This design was run with a modified .lib file in place of the original IHP SG13G2 PDK's. Gate delays, capacitances and power were changed (see the excerpt below), so these are not the results of the original IHP SG13G2. The PDK's .lef, .gds and wire RC files are unchanged.

## config.mk

```make
export PLATFORM = ihp-sg13g2
export DESIGN_NAME = axi_mem_scheduler
export DESIGN_NICKNAME = d
export VERILOG_FILES = /design/src/rtl/axi_mem_scheduler.sv
export SDC_FILE = /design/constraint.sdc
export NUM_CORES = 1
export LEC_CHECK = 0
export ABC_CLOCK_PERIOD_IN_PS = 1900
export BUFFER_PORTS_ARGS = -buffer_cell sg13g2_buf_2
export CORE_MARGIN = 20
export CORE_UTILIZATION = 58
export CTS_BUF_LIST = sg13g2_buf_8
export CTS_CLUSTER_SIZE = 4
export DETAILED_ROUTE_END_ITERATION = 12
export LIB_FILES = /design/modified/sg13g2_stdcell_typ_1p20V_25C.lib
export PLACE_DENSITY_LB_ADDON = 0.15
export SLEW_MARGIN = 5
export SYNTH_ARGS = -nofsm -noshare
export SYNTH_HDL_FRONTEND = slang
export SYNTH_SLANG_ARGS = --single-unit
```

## constraint.sdc

```tcl
create_clock -name clk -period 1.9 [get_ports clk]
set_clock_uncertainty 0.15 [all_clocks]
set_input_delay 0.475 -clock clk [delete_from_list [all_inputs] [get_ports clk]]
set_output_delay 0.475 -clock clk [all_outputs]
set_load 0.03 [all_outputs]
```

## src/rtl/axi_mem_scheduler.sv

```systemverilog
// axi_mem_scheduler: shares a single-port word buffer between queued slave writes and read bursts,
// returning read data one beat at a time. Writes have priority over reads at the memory port.
// Ports: clk, reset (async, active-low); wr_req/wr_addr/wr_data write pulse in;
// rd_req/rd_addr/rd_burst read request in; send/MDATA_out/send_done beat handshake;
// mem_en/mem_we/mem_addr/mem_wdata/mem_rdata memory port; busy, wr_overflow, rd_drop status.
// Optional build macro SCHED_TIMEOUT_EN adds the RD_ACK timeout and the sticky rd_timeout output.
module axi_mem_scheduler #(
  parameter int WQ_DEPTH = 4,
  parameter int ADDR_W   = 6,
  parameter int TIMEOUT  = 64
) (
  input  logic              clk,
  input  logic              reset,
  input  logic              wr_req,
  input  logic [7:0]        wr_addr,
  input  logic [31:0]       wr_data,
  input  logic              rd_req,
  input  logic [7:0]        rd_addr,
  input  logic [3:0]        rd_burst,
  input  logic              send_done,
  output logic              send,
  output logic [31:0]       MDATA_out,
  output logic              mem_en,
  output logic              mem_we,
  output logic [ADDR_W-1:0] mem_addr,
  output logic [31:0]       mem_wdata,
  input  logic [31:0]       mem_rdata,
  output logic              busy,
  output logic              wr_overflow,
`ifdef SCHED_TIMEOUT_EN
  output logic              rd_timeout,
`endif
  output logic              rd_drop
);

  localparam int PW = $clog2(WQ_DEPTH);

  typedef enum logic [1:0] {
    S_IDLE, S_RD_ISSUE, S_RD_DATA, S_RD_ACK
  } state_t;

  state_t            r_state;
  logic [ADDR_W-1:0] r_wq_addr [WQ_DEPTH];
  logic [31:0]       r_wq_data [WQ_DEPTH];
  logic [PW-1:0]     r_wptr;
  logic [PW-1:0]     r_rptr;
  logic [PW:0]       r_count;
  logic [ADDR_W-1:0] r_addr;
  logic [3:0]        r_beats;
`ifdef SCHED_TIMEOUT_EN
  localparam int TW = $clog2(TIMEOUT + 1);
  logic [TW-1:0]     r_tmo;
`endif

  logic w_full;
  logic w_deq;
  logic w_enq;

  assign w_full = (r_count == (PW+1)'(WQ_DEPTH));
  // RD_DATA samples the read data, so the port must stay quiet there
  assign w_deq  = (r_count != '0) && (r_state != S_RD_DATA);
  // a full queue still accepts when the head leaves in the same cycle
  assign w_enq  = wr_req && (!w_full || w_deq);

  always_ff @(posedge clk) begin
    if (w_enq) begin
      r_wq_addr[r_wptr] <= ADDR_W'(wr_addr[7:2]);
      r_wq_data[r_wptr] <= wr_data;
    end
  end

  always_ff @(posedge clk or negedge reset) begin
    if (!reset) begin
      r_state     <= S_IDLE;
      r_wptr      <= '0;
      r_rptr      <= '0;
      r_count     <= '0;
      r_addr      <= '0;
      r_beats     <= '0;
      send        <= 1'b0;
      MDATA_out   <= '0;
      mem_en      <= 1'b0;
      mem_we      <= 1'b0;
      mem_addr    <= '0;
      mem_wdata   <= '0;
      busy        <= 1'b0;
      wr_overflow <= 1'b0;
      rd_drop     <= 1'b0;
`ifdef SCHED_TIMEOUT_EN
      r_tmo       <= '0;
      rd_timeout  <= 1'b0;
`endif
    end else begin
      if (w_enq) r_wptr <= r_wptr + PW'(1);
      if (w_deq) r_rptr <= r_rptr + PW'(1);
      r_count <= r_count + (PW+1)'(w_enq) - (PW+1)'(w_deq);
      if (wr_req && !w_enq) wr_overflow <= 1'b1;
      if (rd_req && (r_state != S_IDLE)) rd_drop <= 1'b1;

      send   <= 1'b0;
      mem_en <= 1'b0;
      mem_we <= 1'b0;
      if (w_deq) begin
        mem_en    <= 1'b1;
        mem_we    <= 1'b1;
        mem_addr  <= r_wq_addr[r_rptr];
        mem_wdata <= r_wq_data[r_rptr];
      end

      case (r_state)
        S_IDLE: begin
          if (rd_req) begin
            r_addr  <= ADDR_W'(rd_addr[7:2]);
            r_beats <= (rd_burst == 4'd0) ? 4'd1 : rd_burst;
            r_state <= S_RD_ISSUE;
            busy    <= 1'b1;
          end
        end
        S_RD_ISSUE: begin
          // only an empty queue frees the port, so queued writes land first
          if (r_count == '0) begin
            mem_en   <= 1'b1;
            mem_we   <= 1'b0;
            mem_addr <= r_addr;
            r_state  <= S_RD_DATA;
          end
        end
        S_RD_DATA: begin
          MDATA_out <= mem_rdata;
          send      <= 1'b1;
          r_addr    <= r_addr + ADDR_W'(1);
          r_beats   <= r_beats - 4'd1;
          r_state   <= S_RD_ACK;
        end
        S_RD_ACK: begin
          if (send_done) begin
            r_state <= (r_beats == 4'd0) ? S_IDLE : S_RD_ISSUE;
            busy    <= (r_beats != 4'd0);
`ifdef SCHED_TIMEOUT_EN
            r_tmo   <= '0;
          end else if (r_tmo == TW'(TIMEOUT - 1)) begin
            r_tmo      <= '0;
            r_state    <= S_IDLE;
            busy       <= 1'b0;
            rd_timeout <= 1'b1;
          end else begin
            r_tmo <= r_tmo + TW'(1);
`endif
          end
        end
        default: r_state <= S_IDLE;
      endcase
    end
  end

endmodule
```

## ihp-sg13g2_excerpts/config.mk

```make
# Some lines of ihp-sg13g2/config.mk
# A value set with ?= is a default, which the design's own settings replace.
export DONT_USE_CELLS += \
sg13g2_lgcp_1 \
sg13g2_sighold \
sg13g2_slgcp_1 \
sg13g2_dfrbp_2
export IO_PLACER_V ?= Metal2
export IO_PLACER_H ?= Metal3
export CORE_MARGIN ?= 17.5
export PLACE_DENSITY ?= 0.65
export MIN_ROUTING_LAYER    ?= Metal2
export MAX_ROUTING_LAYER    ?= Metal5
```

## ihp-sg13g2_excerpts/tech.lef

```lef
# Some lines of ihp-sg13g2/lef/sg13g2_tech.lef
LAYER Metal2
  TYPE ROUTING ;
  DIRECTION VERTICAL ;
  PITCH 0.48 ;
  WIDTH 0.20 ;
END Metal2
LAYER Metal3
  TYPE ROUTING ;
  DIRECTION HORIZONTAL ;
  PITCH 0.42 ;
  WIDTH 0.20 ;
END Metal3
LAYER Metal4
  TYPE ROUTING ;
  DIRECTION VERTICAL ;
  PITCH 0.48 ;
  WIDTH 0.20 ;
END Metal4
LAYER Metal5
  TYPE ROUTING ;
  DIRECTION HORIZONTAL ;
  PITCH 0.42 ;
  WIDTH 0.20 ;
END Metal5
# Some lines of ihp-sg13g2/lef/sg13g2_stdcell.lef
SITE CoreSite
  CLASS CORE ;
  SIZE 0.48 BY 3.78 ;
END CoreSite
```

## ihp-sg13g2_excerpts/setRC.tcl

```tcl
# Some lines of ihp-sg13g2/setRC.tcl
# kohm/um and pF/um, for estimates until the routed wires are extracted.
set_layer_rc -layer Metal2 -resistance 2.53519E-03 -capacitance 1.69121E-04
set_layer_rc -layer Metal3 -resistance 1.54329E-03 -capacitance 1.82832E-04
set_layer_rc -layer Metal4 -resistance 6.31424E-04 -capacitance 1.66454E-04
set_layer_rc -layer Metal5 -resistance 6.84051E-04 -capacitance 8.57431E-05
set_wire_rc -signal -resistance 2.07259E-03 -capacitance 1.73072E-04
set_wire_rc -clock -resistance 2.48603E-03 -capacitance 1.44812E-04
```

## ihp-sg13g2_excerpts/modified/cells.lib

```liberty
/* modified .lib (not the original values) */
/* Excerpt of the modified library that the flow read. Cells: for some kinds of gate, the type with
   the most instances after synthesis of the first run. It also covers part of the worst setup path
   after synthesis of the first run. Delay tables are given for some arcs of that path, cut to the
   rows and columns near its slews and loads. Of an arc's conditions, only those that set its delay
   on the path are kept. Further tables are examples, with their first few index points only.
   Everything else is left out. */
/* /design/modified/sg13g2_stdcell_typ_1p20V_25C.lib (modified) */
library (sg13g2_stdcell_typ_1p20V_25C) {
  delay_model : table_lookup;
  capacitive_load_unit (1,pf);
  leakage_power_unit : "1pW";
  time_unit : "1ns";
  voltage_unit : "1V";
  input_threshold_pct_fall : 50;
  input_threshold_pct_rise : 50;
  nom_voltage : 1.2;
  output_threshold_pct_fall : 50;
  output_threshold_pct_rise : 50;
  slew_lower_threshold_pct_fall : 20;
  slew_lower_threshold_pct_rise : 20;
  slew_upper_threshold_pct_fall : 80;
  slew_upper_threshold_pct_rise : 80;
  power_lut_template (POWER_7x7ds1) {
    variable_1 : input_transition_time;
    variable_2 : total_output_net_capacitance;
  }
  lu_table_template (TIMING_DELAY_7x7ds1) {
    variable_1 : input_net_transition;
    variable_2 : total_output_net_capacitance;
  }
  power_lut_template (passive_POWER_7x1ds1) {
    variable_1 : input_transition_time;
  }
  cell (sg13g2_a21oi_1) {
    area : 9.072;
    cell_leakage_power : 95.0159;
    pin (Y) {
      direction : "output";
      function : "!((A1*A2)+B1)";
      timing () {
        related_pin : "A1";
        timing_sense : negative_unate;
        timing_type : combinational;
        cell_rise (TIMING_DELAY_7x7ds1) {
          index_1 ("0.0186, 0.0966, 0.174");
          index_2 ("0.001, 0.0234");
          values ( \
            "0.0548849, 0.209083", \
            "0.0849979, 0.24706", \
            "0.101482, 0.278989" \
          );
        }
      }
    }
    pin (A1) {
      direction : "input";
      capacitance : 0.00289336;
    }
    pin (A2) {
      direction : "input";
      capacitance : 0.00292751;
    }
    pin (B1) {
      direction : "input";
      capacitance : 0.00276316;
    }
  }
  cell (sg13g2_and2_1) {
    area : 9.072;
    cell_leakage_power : 178.893;
    pin (X) {
      direction : "output";
      function : "(A*B)";
      timing () {
        related_pin : "A";
        timing_sense : positive_unate;
        timing_type : combinational;
        cell_rise (TIMING_DELAY_7x7ds1) {
          index_1 ("0.0186, 0.0966, 0.174");
          index_2 ("0.001, 0.0234, 0.039");
          values ( \
            "0.0762421, 0.155344, 0.205603", \
            "0.11326, 0.193482, 0.243653", \
            "0.137553, 0.218724, 0.269155" \
          );
        }
      }
    }
    pin (A) {
      direction : "input";
      capacitance : 0.00226288;
    }
    pin (B) {
      direction : "input";
      capacitance : 0.00225715;
    }
  }
  cell (sg13g2_buf_16) {
    area : 45.36;
    pin (X) {
      direction : "output";
      function : "A";
      timing () {
        related_pin : "A";
        timing_sense : positive_unate;
        timing_type : combinational;
        cell_fall (TIMING_DELAY_7x7ds1) {
          index_1 ("0.0186, 0.0966, 0.174");
          index_2 ("0.001, 0.3744, 0.624");
          values ( \
            "0.0694352, 0.142516, 0.181843", \
            "0.110173, 0.184677, 0.223907", \
            "0.137221, 0.213971, 0.253333" \
          );
        }
      }
    }
    pin (A) {
      direction : "input";
      capacitance : 0.0155154;
    }
  }
  cell (sg13g2_buf_4) {
    area : 14.5152;
    cell_leakage_power : 347.475;
    pin (X) {
      direction : "output";
      function : "A";
      timing () {
        related_pin : "A";
        timing_sense : positive_unate;
        timing_type : combinational;
        cell_rise (TIMING_DELAY_7x7ds1) {
          index_1 ("0.0186, 0.0966, 0.174");
          index_2 ("0.001, 0.0936");
          values ( \
            "0.077949, 0.161119", \
            "0.123818, 0.208289", \
            "0.156276, 0.243467" \
          );
        }
        cell_fall (TIMING_DELAY_7x7ds1) {
          index_1 ("0.0186, 0.0966");
          index_2 ("0.001, 0.0936, 0.156");
          values ( \
            "0.0686891, 0.139311, 0.178265", \
            "0.10983, 0.181561, 0.220688" \
          );
        }
      }
    }
    pin (A) {
      direction : "input";
      capacitance : 0.00336896;
    }
  }
  cell (sg13g2_dfrbpq_1) {
    area : 48.9888;
    cell_leakage_power : 648.355;
    pin (Q) {
      direction : "output";
      function : "IQ";
      timing () {
        related_pin : "CLK";
        timing_sense : non_unate;
        timing_type : rising_edge;
        cell_fall (TIMING_DELAY_7x7ds1) {
          index_1 ("0.0186, 0.0966");
          index_2 ("0.001, 0.0234, 0.039");
          values ( \
            "0.212913, 0.288583, 0.336349", \
            "0.264814, 0.340657, 0.388612" \
          );
        }
      }
    }
    pin (CLK) {
      direction : "input";
      capacitance : 0.00235423;
      internal_power () {
        rise_power (passive_POWER_7x1ds1) {
          index_1 ("0.0186, 0.0966, 0.174");
          values ( \
            "0.0086165, 0.00831519, 0.00833578" \
          );
        }
      }
    }
    pin (D) {
      direction : "input";
      capacitance : 0.00120668;
    }
    pin (RESET_B) {
      direction : "input";
      capacitance : 0.00432366;
    }
    ff (IQ,IQN) {
      clear : "RESET_B'";
      clocked_on : "CLK";
      next_state : "D";
    }
  }
  cell (sg13g2_inv_1) {
    area : 5.4432;
    cell_leakage_power : 64.8933;
    pin (Y) {
      direction : "output";
      function : "!(A)";
      timing () {
        related_pin : "A";
        timing_sense : negative_unate;
        timing_type : combinational;
        cell_rise (TIMING_DELAY_7x7ds1) {
          index_1 ("0.0186, 0.0966");
          index_2 ("0.001, 0.0234, 0.039");
          values ( \
            "0.0228268, 0.0942356, 0.142232", \
            "0.0442151, 0.141391, 0.1913" \
          );
        }
      }
    }
    pin (A) {
      direction : "input";
      capacitance : 0.00217926;
    }
  }
  cell (sg13g2_mux2_1) {
    area : 18.144;
    cell_leakage_power : 197.071;
    pin (X) {
      direction : "output";
      function : "(!S*A0)+(S*A1)";
      timing () {
        related_pin : "S";
        timing_sense : negative_unate;
        timing_type : combinational;
        when : "(A0 * !A1)";
        cell_fall (TIMING_DELAY_7x7ds1) {
          index_1 ("0.0186, 0.0966, 0.174");
          index_2 ("0.001, 0.0234");
          values ( \
            "0.138607, 0.204684", \
            "0.171992, 0.237997", \
            "0.193266, 0.259153" \
          );
        }
      }
      internal_power () {
        related_pin : "S";
        rise_power (POWER_7x7ds1) {
          index_1 ("0.0186, 0.0966, 0.174");
          index_2 ("0.001, 0.0234, 0.039");
          values ( \
            "0.00698911, 0.00728217, 0.00730335", \
            "0.00691878, 0.00719698, 0.00724195", \
            "0.00689476, 0.00711844, 0.00716587" \
          );
        }
      }
    }
    pin (A0) {
      direction : "input";
      capacitance : 0.00266933;
    }
    pin (A1) {
      direction : "input";
      capacitance : 0.00276923;
    }
    pin (S) {
      direction : "input";
      capacitance : 0.0048483;
    }
  }
  cell (sg13g2_nand2b_1) {
    area : 9.072;
    cell_leakage_power : 119.615;
    pin (Y) {
      direction : "output";
      function : "!(!A_N*B)";
    }
    pin (A_N) {
      direction : "input";
      capacitance : 0.00253366;
    }
    pin (B) {
      direction : "input";
      capacitance : 0.00341867;
    }
  }
  cell (sg13g2_nand3_1) {
    area : 9.072;
    pin (Y) {
      direction : "output";
      function : "!(A*B*C)";
      timing () {
        related_pin : "C";
        timing_sense : negative_unate;
        timing_type : combinational;
        cell_fall (TIMING_DELAY_7x7ds1) {
          index_1 ("0.0186, 0.0966");
          index_2 ("0.001, 0.0234");
          values ( \
            "0.0662953, 0.223315", \
            "0.0961558, 0.259565" \
          );
        }
      }
    }
    pin (A) {
      direction : "input";
      capacitance : 0.00325414;
    }
    pin (B) {
      direction : "input";
      capacitance : 0.00340072;
    }
    pin (C) {
      direction : "input";
      capacitance : 0.00336646;
    }
  }
  cell (sg13g2_nor2_1) {
    area : 7.2576;
    cell_leakage_power : 120.239;
    pin (Y) {
      direction : "output";
      function : "!(A+B)";
    }
    pin (A) {
      direction : "input";
      capacitance : 0.00301027;
    }
    pin (B) {
      direction : "input";
      capacitance : 0.00288987;
    }
  }
  cell (sg13g2_nor2_2) {
    area : 10.8864;
    pin (Y) {
      direction : "output";
      function : "!(A+B)";
      timing () {
        related_pin : "A";
        timing_sense : negative_unate;
        timing_type : combinational;
        cell_rise (TIMING_DELAY_7x7ds1) {
          index_1 ("0.0186, 0.0966");
          index_2 ("0.001, 0.0234");
          values ( \
            "0.0370309, 0.0998308", \
            "0.0589644, 0.128684" \
          );
        }
      }
    }
    pin (A) {
      direction : "input";
      capacitance : 0.00574529;
    }
    pin (B) {
      direction : "input";
      capacitance : 0.00554828;
    }
  }
  cell (sg13g2_o21ai_1) {
    area : 9.072;
    cell_leakage_power : 92.4472;
    pin (Y) {
      direction : "output";
      function : "!((A1+A2)*B1)";
      timing () {
        related_pin : "A1";
        timing_sense : negative_unate;
        timing_type : combinational;
        cell_rise (TIMING_DELAY_7x7ds1) {
          index_1 ("0.0186, 0.0966, 0.174");
          index_2 ("0.001, 0.0234");
          values ( \
            "0.0975886, 0.326495", \
            "0.139209, 0.373807", \
            "0.166271, 0.414297" \
          );
        }
      }
      internal_power () {
        related_pin : "B1";
        rise_power (POWER_7x7ds1) {
          index_1 ("0.0186, 0.0966, 0.174");
          index_2 ("0.001, 0.0234");
          values ( \
            "0.000966638, 0.00125977", \
            "0.000879099, 0.00112505", \
            "0.000963732, 0.00104248" \
          );
        }
      }
    }
    pin (A1) {
      direction : "input";
      capacitance : 0.00259609;
    }
    pin (A2) {
      direction : "input";
      capacitance : 0.00257226;
    }
    pin (B1) {
      direction : "input";
      capacitance : 0.00247142;
    }
  }
  cell (sg13g2_or2_1) {
    area : 9.072;
    cell_leakage_power : 106.852;
    pin (X) {
      direction : "output";
      function : "(A+B)";
      timing () {
        related_pin : "A";
        timing_sense : positive_unate;
        timing_type : combinational;
        cell_rise (TIMING_DELAY_7x7ds1) {
          index_1 ("0.0186, 0.0966");
          index_2 ("0.001, 0.0234");
          values ( \
            "0.0817317, 0.177394", \
            "0.135619, 0.232041" \
          );
        }
      }
    }
    pin (A) {
      direction : "input";
      capacitance : 0.00232062;
    }
    pin (B) {
      direction : "input";
      capacitance : 0.00215929;
    }
  }
  cell (sg13g2_tiehi) {
    area : 7.2576;
    cell_leakage_power : 67.9373;
    pin (L_HI) {
      direction : "output";
      function : "1";
    }
  }
  cell (sg13g2_xnor2_1) {
    area : 14.5152;
    cell_leakage_power : 218.139;
    pin (Y) {
      direction : "output";
      function : "!(A^B)";
      timing () {
        related_pin : "A";
        timing_sense : non_unate;
        timing_type : combinational;
        cell_rise (TIMING_DELAY_7x7ds1) {
          index_1 ("0.0186, 0.0966, 0.174");
          index_2 ("0.001, 0.0234");
          values ( \
            "0.0473246, 0.162181", \
            "0.0712859, 0.190167", \
            "0.0861711, 0.214339" \
          );
        }
      }
    }
    pin (A) {
      direction : "input";
      capacitance : 0.00522826;
    }
    pin (B) {
      direction : "input";
      capacitance : 0.00473213;
    }
  }
}
```

The following results are with the modified .lib, not the original.
# ---- The excerpt's cells in the synthesized netlist of the first run
# cell count total_area_um2
set synth_cells_by_type {}
lappend synth_cells_by_type {dfrbpq_1 247 12100.2}
lappend synth_cells_by_type {mux2_1 217 3937.2}
lappend synth_cells_by_type {o21ai_1 27 244.9}
lappend synth_cells_by_type {buf_4 16 232.2}
lappend synth_cells_by_type {buf_16 13 589.7}
lappend synth_cells_by_type {a21oi_1 13 117.9}
lappend synth_cells_by_type {nand2b_1 13 117.9}
lappend synth_cells_by_type {nor2_1 13 94.3}
lappend synth_cells_by_type {nand3_1 12 108.9}
lappend synth_cells_by_type {inv_1 12 65.3}
lappend synth_cells_by_type {xnor2_1 4 58.1}
lappend synth_cells_by_type {and2_1 2 18.1}
lappend synth_cells_by_type {or2_1 2 18.1}
lappend synth_cells_by_type {nor2_2 1 10.9}
lappend synth_cells_by_type {tiehi 1 7.3}
lappend synth_cells_by_type {{other types (18)} 108 2246.1}
lappend synth_cells_by_type {total 701 19967.3}

# ---- Worst setup path after synthesis of the first run, arc by arc
# Ideal clock, no wire load.
dict set report synth_launch {
  path_kind {reg-to-reg}
  launch_clock_arrival_ns 0.0000
}
# cell arc edges in_slew_ns fanout load_pF arc_delay_ns out_arrival_ns
set synth_arcs {}
lappend synth_arcs {dfrbpq_1 {CLK -> Q} {rise -> fall} 0.0000 1 0.0153 0.2487 0.2487}
lappend synth_arcs {buf_16 {A -> X} {fall -> fall} 0.0764 9 0.0337 0.1061 0.3548}
lappend synth_arcs {nor2_2 {A -> Y} {fall -> rise} 0.0266 3 0.0100 0.0648 0.4195}
lappend synth_arcs {nand3_1 {C -> Y} {rise -> fall} 0.0573 1 0.0032 0.0970 0.5166}
lappend synth_arcs {buf_4 {A -> X} {fall -> fall} 0.0672 6 0.0195 0.1086 0.6251}
lappend synth_arcs {nand4_1 {D -> Y} {fall -> rise} 0.0345 1 0.0035 0.0564 0.6815}
lappend synth_arcs {buf_4 {A -> X} {rise -> rise} 0.0534 2 0.0237 0.1189 0.8004}
lappend synth_arcs {buf_16 {A -> X} {rise -> rise} 0.0461 10 0.0707 0.0914 0.8919}
lappend synth_arcs {buf_16 {A -> X} {rise -> rise} 0.0358 10 0.0489 0.0812 0.9730}
lappend synth_arcs {mux2_1 {S -> X} {rise -> fall} 0.0295 1 0.0012 0.1439 1.1170}
dict set report synth_path_end {
  arrival_ns 1.1170
  required_time_ns 1.5822
  slack_ns 0.4653
}

The following results are with the modified .lib, not the original.
==> impl_metrics.tcl, run 1 <==
set metrics [dict create \
    stdcell_count 1121 \
    drv_fanout 1 \
    worst_slack_ps 165 \
    synth_area_leader_cell "dfrbpq_1" \
    antenna_found_initial 0 \
    numCtsBuffers 79 \
    grt_start_max_net_pins 17 \
    hold_viol_final 0 \
    ys_warn_count 1 \
    die_y_um 226 \
    busiest_layer "Metal2" \
    pre_cts_ws_ps 89.6 \
    cts_max_level 4 \
    synth_ff_type "dfrbpq_1" \
    grt_use_metal4 0.0000861 \
    critPathLaunchType "flop" \
    postCtsHoldBufs 0 \
    fin_crit_sh 0.913 \
    coreArea_um2 33600 \
    area_delta_synth_final_pct 20.4 \
    p_leak_nw 897 \
    vias 6380 \
    status "finished with violations" \
    syn_inst 701 \
    portBuffers 160 \
    die_w_um 226 \
    ys_types 33 \
    overflow 0 \
    maxCapViolCount 0 \
    die_area_um2 50900 \
    synth_top_area_share 0.606 \
    via_per_inst 5.69 \
    fin_crit_ps 1740 \
    violations "max-fanout violations" \
    worst-endpoint-arrival_ps 1760 \
    yosysMostFrequentCell "dfrbpq_1" \
    min_path_type "primary input to flop" \
    p_per_area_nw_per_um2 748 \
    finalMaxSlewViolations 0 \
    ios 165 \
    finalSetupTns_ps 0 \
    multi_input_area_um2 6640 \
    rsz0062_at_grt "false" \
    netlist_top_cells_count "247 x dfrbpq_1, 217 x mux2_1, 38 x mux4_1, 27 x o21ai_1, 16 x buf_4" \
    fmax_mhz 576 \
    path_max_fanout 8 \
    setup_viol 0 \
    clock_latency_ps 340 \
    clk_pin_slew_worst_paths_ps 30 \
    grt_pass1_wl_mm 50.4 \
    dp_hpwl_mm 24.6 \
    seq_area_um2 12100 \
    n_tap_cell 0 \
    synthTopCellsByArea "dfrbpq_1 61%, mux2_1 20%, mux4_1 7.3%, buf_16 3.0%, o21ai_1 1.2%" \
    post_drt_wl_per_cell_um 29.3 \
    place_inst 1037 \
    nets 1209 \
    avgSynthCellArea_um2 28.5 \
    drt-total-wl_mm 32.9 \
    start_util 0.594 \
    fillers 1394 \
    drtIter0Drc 254 \
    antenna_cells 0 \
    worst_ir_drop_vdd_uv 5800 \
    fp-row-count 48 \
    yosysSeqAreaShare 0.606 \
    first_global_vias 7172 \
    first_pass_iters 4 \
    slew-limit-headroom 0.859 \
    cts.path.max_buffers 3 \
    antenna_left 0 \
    cts_tree "built" \
    final_layout_size_suffix_gt1_frac 0.246 \
    use_metal3 0.145 \
    track_usage 0.0854 \
    worstSetupPathType "flop to flop" \
    syn_area_um2 20000 \
    worstSetupEndpointType "flop" \
    cts_root_buf "buf_8" \
    drc 0 \
    metal2_usage 0.202 \
    worst_slew_pin_slew_ps 354 \
    cts_sinks 247 \
    gp_congestion 0.569 \
    ys_seq_elements 247 \
    crit_required_ps 1920 \
]
==> worst max-delay path, stage by stage, from the launching register on <==
cell	delay, ps
dfrbpq_1	240
nor2b_1	120
buf_1	210
buf_1	210
buf_4	180
buf_1	240
mux2_1	220
==> placed cells by master, fill, tap and decap left out <==
cell      synthesis  routed
tiehi             1     152
inv_1            12      13
a21oi_1          13      13
a21o_1            4       4
xor2_1            3       3
nand3_1          12      12
buf_8             7      84
buf_1            10      51
a22oi_1           4       4
xnor2_1           4       4
nand2_1           7       7
nor3_2            1       1
nor4_2            1       1
nand2b_1         13      13
buf_2            10     179
or3_1             1       1
nand3b_1          1       1
nand4_1           5       5
mux2_1          217     217
nor2b_1           4       4
buf_4            16      10
nor2_1           13      13
a221oi_1          2       2
and2_1            2       2
mux4_1           38      38
nor4_1            1       1
and4_1            1       1
or2_1             2       2
nor3_1            8       8
o21ai_1          27      27
nor2_2            1       1
dfrbpq_1        247     247
==> cells by family after synthesis <==
| kind of cell | count (synthesis) | share of synthesized area |
|---|---|---|
| mux | 255 | 0.270 |
| flops | 247 | 0.606 |
| simple gates | 73 | 0.0336 |
| buf+inv | 68 | 0.0609 |
| compound gates | 50 | 0.0243 |
| xor+xnor | 7 | 0.00509 |
| other cells | 1 | 0.000363 |
==> layout make-up <==
| type | count | share of cell area |
|---|---|---|
| clock buffers | 81 | 0.0795 |
| repair buffers | 243 | 0.0919 |
| tie cells | 152 | 0.0459 |
| flip-flops and latches | 247 | 0.503 |
| multi-input cells | 385 | 0.276 |
| clock inverters | 1 | 0.000226 |
| inverters | 12 | 0.00272 |
==> path summary, 6_finish.rpt <==
path | from | to | slack, ps | cells after the start
hold / removal | mem_rdata[11] | MDATA_out[11] | 200 | 2
hold reg to reg | wr_overflow | wr_overflow | 240 | 1
min in group asynchronous | reset | r_count[1] | 420 | 2
setup / recovery | r_state[1] | MDATA_out[0] | 160 | 6
max in group asynchronous | reset | MDATA_out[7] | 780 | 3
setup reg to reg | r_state[1] | MDATA_out[0] | 160 | 6
==> power breakdown <==
| group | total, mW | internal, mW | switching, mW |
|---|---|---|---|
| sequential | 9.25 | 8.36 | 0.888 |
| combinational | 5.47 | 2.73 | 2.74 |
| clock | 3.26 | 1.83 | 1.43 |
| total | 18.0 | 12.9 | 5.06 |
==> metal layers <==
metal	vias to the layer above	wire length, um	share of wire
Metal1	3484	-	-
Metal5	-	0	0
Metal4	0	492	0.015
Metal3	61	15400	0.47
Metal2	2835	17000	0.52
==> flip-flops by register name, indices dropped and copies added (netlist names), 2 cells and up <==
register	cells
MDATA_out	32
r_beats	4
r_wptr	2
r_wq_data	128
r_wq_addr	24
r_state	2
r_addr	6
mem_addr	6
mem_wdata	32
r_rptr	2
r_count	3
==> metrics by stage <==
stage / hold slack [ps] / instance area [um^2] / total power [mW] / util
finish: 196 / 24000 / 18.0 / 0.715
global route: 164 / 24000 / 19.0 / 0.715
CTS: 173 / 24000 / 18.1 / 0.714
detailed placement: 226 / 22100 / 14.8 / 0.657
global placement: 218 / 22100 / 14.7 / 0.657
floorplan: 208 / 21100 / 13.5 / -
==> timing repair <==
action                     in CTS  in global routing
resized for setup               0                  0
setup buffers                   0                  2
setup endpoints to repair       0                 36
hold endpoints to repair        0                  0
No activity file was read; power rests on OpenSTA's default activity.
==> run 2: changes to the inputs <==
--- a/config.mk
+++ b/config.mk
@@ -14,6 +14,7 @@
 export DETAILED_ROUTE_END_ITERATION = 12
 export LIB_FILES = /design/modified/sg13g2_stdcell_typ_1p20V_25C.lib
 export PLACE_DENSITY_LB_ADDON = 0.15
+export REMOVE_ABC_BUFFERS = 1
 export SLEW_MARGIN = 5
 export SYNTH_ARGS = -nofsm -noshare
 export SYNTH_HDL_FRONTEND = slang
The following results are with the modified .lib, not the original.
==> run 2 against run 1 <==
  * The run still ends with max-fanout violations unresolved
  * Register-to-register slack about the same
  * Global-route usage about the same
  * Highest routed layer unchanged
  * Power up 0.26%
  * Sequential share of layout area about the same
  * Largest cell class unchanged
==> impl_metrics.tcl, run 2 (same netlist as run 1, synthesis figures left out) <==
set metrics [dict create \
    ios 165 \
    fmax_mhz 572 \
    drt-total-wl_mm 32.9 \
    nets 1213 \
    die_y_um 226 \
    grt_pass1_wl_mm 50.4 \
    fp-row-count 48 \
    p_per_area_nw_per_um2 751 \
    violations "max-fanout violations" \
    final_cell_mix "247 x dfrbpq_1, 217 x mux2_1, 181 x buf_2, 152 x tiehi, 82 x buf_8" \
    worstSetupPathType "flop to flop" \
    path_max_fanout 7 \
    coreArea_um2 33600 \
    numCtsBuffers 79 \
    gp_congestion 0.586 \
    start_util 0.594 \
    antenna_cells 0 \
    p_leak_nw 895 \
    biggestRegsByFlops "r_wq_data (128), MDATA_out (32), mem_wdata (32)" \
    clk_pin_slew_worst_paths_ps 20 \
    largest_register_ffs 128 \
    area_delta_synth_final_pct 20.3 \
    final_common_cell "dfrbpq_1" \
    finalMaxSlewViolations 0 \
    hold_viol_final 0 \
    drv_fanout 1 \
    worstSetupEndpointType "flop" \
    clock_latency_ps 350 \
    worst_slew_pin_slew_ps 350 \
    cts.path.max_buffers 3 \
    critPathLaunchType "flop" \
    min_path_type "primary input to flop" \
    dp_hpwl_mm 24.2 \
    grt_start_max_net_pins 17 \
    die_area_um2 50900 \
    cts_sinks 247 \
    worst-endpoint-arrival_ps 1780 \
    via_per_inst 5.73 \
    fin_crit_sh 0.920 \
    post_drt_wl_per_cell_um 29.3 \
    first_global_vias 7125 \
    maxCapViolCount 0 \
    portBuffers 160 \
    antenna_left 0 \
    crit_required_ps 1930 \
    cts_root_buf "buf_8" \
    status "finished with violations" \
    cts_max_level 4 \
    die_w_um 226 \
    overflow 0 \
    largest-register "r_wq_data" \
    antenna_found_initial 0 \
    drc 0 \
    hold-worst-slack_ps 194 \
    worst_ir_drop_vdd_uv 10800 \
    cts_tree "built" \
    first_pass_iters 4 \
    fin_crit_ps 1750 \
    track_usage 0.0855 \
    drtIter0Drc 256 \
    n_tap_cell 0 \
    rsz0062_at_grt "false" \
    final_layout_size_suffix_gt1_frac 0.244 \
    setup_viol 0 \
    finalSetupTns_ps 0 \
    vias 6448 \
    slew-limit-headroom 0.860 \
]
-- run 2: changes by cell type in the layout (fill, tap and decap cells not counted), sizes merged --
| cell | delta |
|---|---|
| buf | +4 |
-- run 2: layout make-up --
class / count / area [um^2]
sequential: 247 / 12100
fill: 1407 / 9590
multi-input combinational: 385 / 6640
timing repair buffer: 247 / 2200
clock buffer: 81 / 1910
tie: 152 / 1100
inverter: 12 / 65.3
clock inverter: 1 / 5.44
-- run 2: power by group --
group	internal (mW)	total (mW)	switching, mW
Clock	1.83	3.30	1.46
Sequential	8.36	9.24	0.874
Combinational	2.73	5.50	2.77
-- run 2: path summary, 6_finish.rpt --
kind / from / endpoint / slack, ps / cells past startpoint
max: r_state[1] / MDATA_out[7] / 150 / 6
min: mem_rdata[21] / MDATA_out[21] / 190 / 2
max reg2reg: r_state[1] / MDATA_out[7] / 150 / 6
min reg2reg: wr_overflow / wr_overflow / 230 / 1
max in group asynchronous: reset / mem_wdata[4] / 810 / 3
min in group asynchronous: reset / r_beats[1] / 370 / 2
-- run 2: metrics by stage --
step | setup WS, ps | cells | utilization | power (mW) | area, um^2
detailed placement | 58.8 | 1042 | 0.657 | 14.8 | 22100
finish | 152 | 1125 | 0.715 | 18.0 | 24000
global route | 6.93 | 1125 | 0.715 | 19.0 | 24000
CTS | 29.7 | 1124 | 0.714 | 18.2 | 24000
global placement | 94.7 | 1042 | 0.657 | 14.7 | 22100
floorplan | -2080 | 796 | - | 13.6 | 19900
-- run 2: timing repair --
| action | CTS | global route |
|---|---|---|
| setup buffers | 0 | 1 |
| setup endpoints to repair | 0 | 125 |
| resized for setup | 0 | 0 |
| hold buffers | 0 | 0 |
-- run 2: routing by layer --
metal | vias to the layer above | GRT usage | wire length (um)
Metal1 | 3481 | - | -
Metal2 | 2917 | 0.198 | 16500
Metal3 | 50 | 0.148 | 16200
Metal4 | 0 | 0.000430 | 200
Metal5 | - | 0 | 0
-- run 2: critical path: stages (launching register included) --
cell and delay, ps:
dfrbpq_1 240, nor2b_1 120, buf_1 200, buf_1 210
buf_1 200, buf_1 240, mux2_1 210
==> run 3: changes to the inputs <==
--- a/config.mk
+++ b/config.mk
@@ -5,6 +5,7 @@
 export SDC_FILE = /design/constraint.sdc
 export NUM_CORES = 1
 export LEC_CHECK = 0
+export ABC_AREA = 1
 export ABC_CLOCK_PERIOD_IN_PS = 1900
 export BUFFER_PORTS_ARGS = -buffer_cell sg13g2_buf_2
 export CORE_MARGIN = 20
@@ -15,7 +16,7 @@
 export LIB_FILES = /design/modified/sg13g2_stdcell_typ_1p20V_25C.lib
 export PLACE_DENSITY_LB_ADDON = 0.15
 export REMOVE_ABC_BUFFERS = 1
-export SLEW_MARGIN = 5
+export SLEW_MARGIN = 20
 export SYNTH_ARGS = -nofsm -noshare
 export SYNTH_HDL_FRONTEND = slang
 export SYNTH_SLANG_ARGS = --single-unit
The following results are with the modified .lib, not the original.
==> run 3 against run 2 <==
  * The run still ends with max-fanout violations unresolved
  * Fmax fell by 1.0%
  * Utilization increased by 1.2 points
  * Largest power group unchanged
  * Highest routed layer unchanged
  * Critical endpoint is now MDATA_out[25]
  * First-iteration DRC count is 45% higher
  * Die area is 2.6% higher
==> impl_metrics.tcl, run 3 <==
set metrics [dict create \
    status "finished with violations" \
    violations "max-fanout violations" \
    dp_hpwl_mm 28.8 \
    synthTopCellsByArea "dfrbpq_1 59%, nor2_1 10%, a21oi_1 8.5%, mux2_1 5.6%, inv_1 4.2%" \
    worst_slack_ps 134 \
    track_usage 0.0949 \
    largest-register "r_wq_data" \
    final_common_cell "nor2_1" \
    reg2reg_slack_ps 130 \
    yosysSeqAreaShare 0.587 \
    nets 1741 \
    antenna_found_initial 0 \
    syn_inst 1198 \
    final_layout_size_suffix_gt1_frac 0.185 \
    dpl_cell_area_um2 23400 \
    pre_cts_ws_ps 101 \
    drv_fanout 1 \
    ys_types 28 \
    cts.path.max_buffers 3 \
    finalMaxSlewViolations 0 \
    ys_warn_count 1 \
    path_max_fanout 8 \
    critPathLaunchType "flop" \
    fin_crit_sh 0.930 \
    die_y_um 228 \
    synth_ff_type "dfrbpq_1" \
    largest_register_ffs 128 \
    place_inst 1571 \
    setup_viol 0 \
    reg2reg_to "MDATA_out[25]" \
    hold_viol_final 0 \
    cts_resized 0 \
    min_path_type "primary input to flop" \
    fin_crit_ps 1770 \
    vias 8727 \
    cts_sinks 247 \
    cts_root_buf "buf_8" \
    worst_slew_pin_slew_ps 325 \
    antenna_cells 0 \
    crit_required_ps 1930 \
    ys_seq_elements 247 \
    worstSetupPathType "flop to flop" \
    die_w_um 228 \
    worst_ir_drop_vdd_uv 12300 \
    postCtsHoldBufs 0 \
    maxCapViolCount 0 \
    p_leak_nw 887 \
    drtIter0Drc 371 \
    reg2reg_from "r_state[0]" \
    p_per_area_nw_per_um2 695 \
    post_drt_wl_per_cell_um 22.5 \
    worstSetupEndpointType "flop" \
    area_delta_synth_final_pct 22.9 \
    post-cts-setup-buffers 0 \
    drc 0 \
    antenna_left 0 \
    synth_top_area_share 0.587 \
    syn_area_um2 20600 \
    start_util 0.591 \
    via_per_inst 5.28 \
    final_cell_mix "287 x nor2_1, 247 x dfrbpq_1, 192 x a21oi_1, 178 x buf_2, 159 x inv_1" \
    clock_latency_ps 350 \
    min_to "r_wq_data[3][28]" \
    portBuffers 160 \
    avgSynthCellArea_um2 17.2 \
    netlist_top_cells_count "287 x nor2_1, 247 x dfrbpq_1, 192 x a21oi_1, 158 x inv_1, 64 x mux2_1" \
    grt_start_max_net_pins 17 \
    synth_area_leader_cell "dfrbpq_1" \
    yosysMostFrequentCell "nor2_1" \
    hold_start "wr_data[28]" \
    numCtsBuffers 79 \
    slew-limit-headroom 0.871 \
    gp_congestion 0.503 \
    cts_tree "built" \
    biggestRegsByFlops "r_wq_data (128), MDATA_out (32), mem_wdata (32)" \
    first_pass_iters 5 \
    rsz0062_at_grt "false" \
    ios 165 \
    hold_depth 3 \
    worst-endpoint-arrival_ps 1790 \
    stdcell_count 1653 \
    fp-row-count 49 \
    grt_pass1_wl_mm 58.5 \
    coreArea_um2 34900 \
    clk_pin_slew_worst_paths_ps 30 \
    r2r_cells 7 \
    drt-total-wl_mm 37.2 \
    die_area_um2 52200 \
    cts_max_level 4 \
    fin_area_um2 25300 \
    fmax_mhz 566 \
    n_tap_cell 0 \
    overflow 0 \
    first_global_vias 9023 \
]
run 3: layout make-up:
class                   count  area (um^2)
multi-input cells         718         6720
inverters                 162          900
clock buffers              81         1910
fillers                  1579         9540
clock inverters             1         5.44
flip-flops and latches    247        12100
tie cells                 152         1100
repair buffers            292         2570
run 3: kinds of logic after synthesis:
group / share of synthesized area
and+or+nand+nor: 0.152
DFF: 0.587
AOI/OAI and AO/OA: 0.111
buffers and inverters: 0.0863
muxes: 0.0564
xor gates and xnor gates: 0.00705
other: 0.000352
run 3: routing by layer:
| metal | global-route usage | routed length (um) |
|---|---|---|
| Metal5 | 0 | 0 |
| Metal4 | 0 | 634 |
| Metal3 | 0.155 | 16900 |
| Metal2 | 0.233 | 19600 |
run 3: per-stage QoR:
stage | utilization | TNS, ps | power [mW] | hold slack (ps)
global route | 0.726 | 0 | 18.7 | 155
finish | 0.726 | 0 | 17.6 | 186
CTS | 0.726 | 0 | 17.7 | 169
global placement | 0.671 | 0 | 14.1 | 204
detailed placement | 0.671 | 0 | 14.4 | 208
floorplan | - | -134830 | 12.5 | 190
run 3: how the worst max path moves through the flow:
stage | cells past startpoint | from | end | slack (ps)
after floorplan | 4 | r_rptr[0] | mem_wdata[0] | -1310
after global placement | 9 | wr_req | r_wq_data[3][4] | 140
after detailed placement | 9 | wr_req | r_wq_data[3][30] | 100
after CTS | 7 | r_state[0] | MDATA_out[25] | 130
after global routing | 7 | r_state[0] | MDATA_out[10] | 30
final | 7 | r_state[0] | MDATA_out[25] | 130
run 3: critical path: stages, from the launching register on:
cell and delay [ps]:
dfrbpq_1 370, inv_8 70, nand2_2 60, buf_2 140
buf_2 180, buf_2 170, buf_1 250, mux2_1 220
run 3: power by group:
part           switching [mW]  internal, mW  total (mW)
Combinational            3.61          1.91        5.52
Sequential              0.676          8.10        8.78
Clock                    1.45          1.83        3.28
Total                    5.73          11.9        17.6
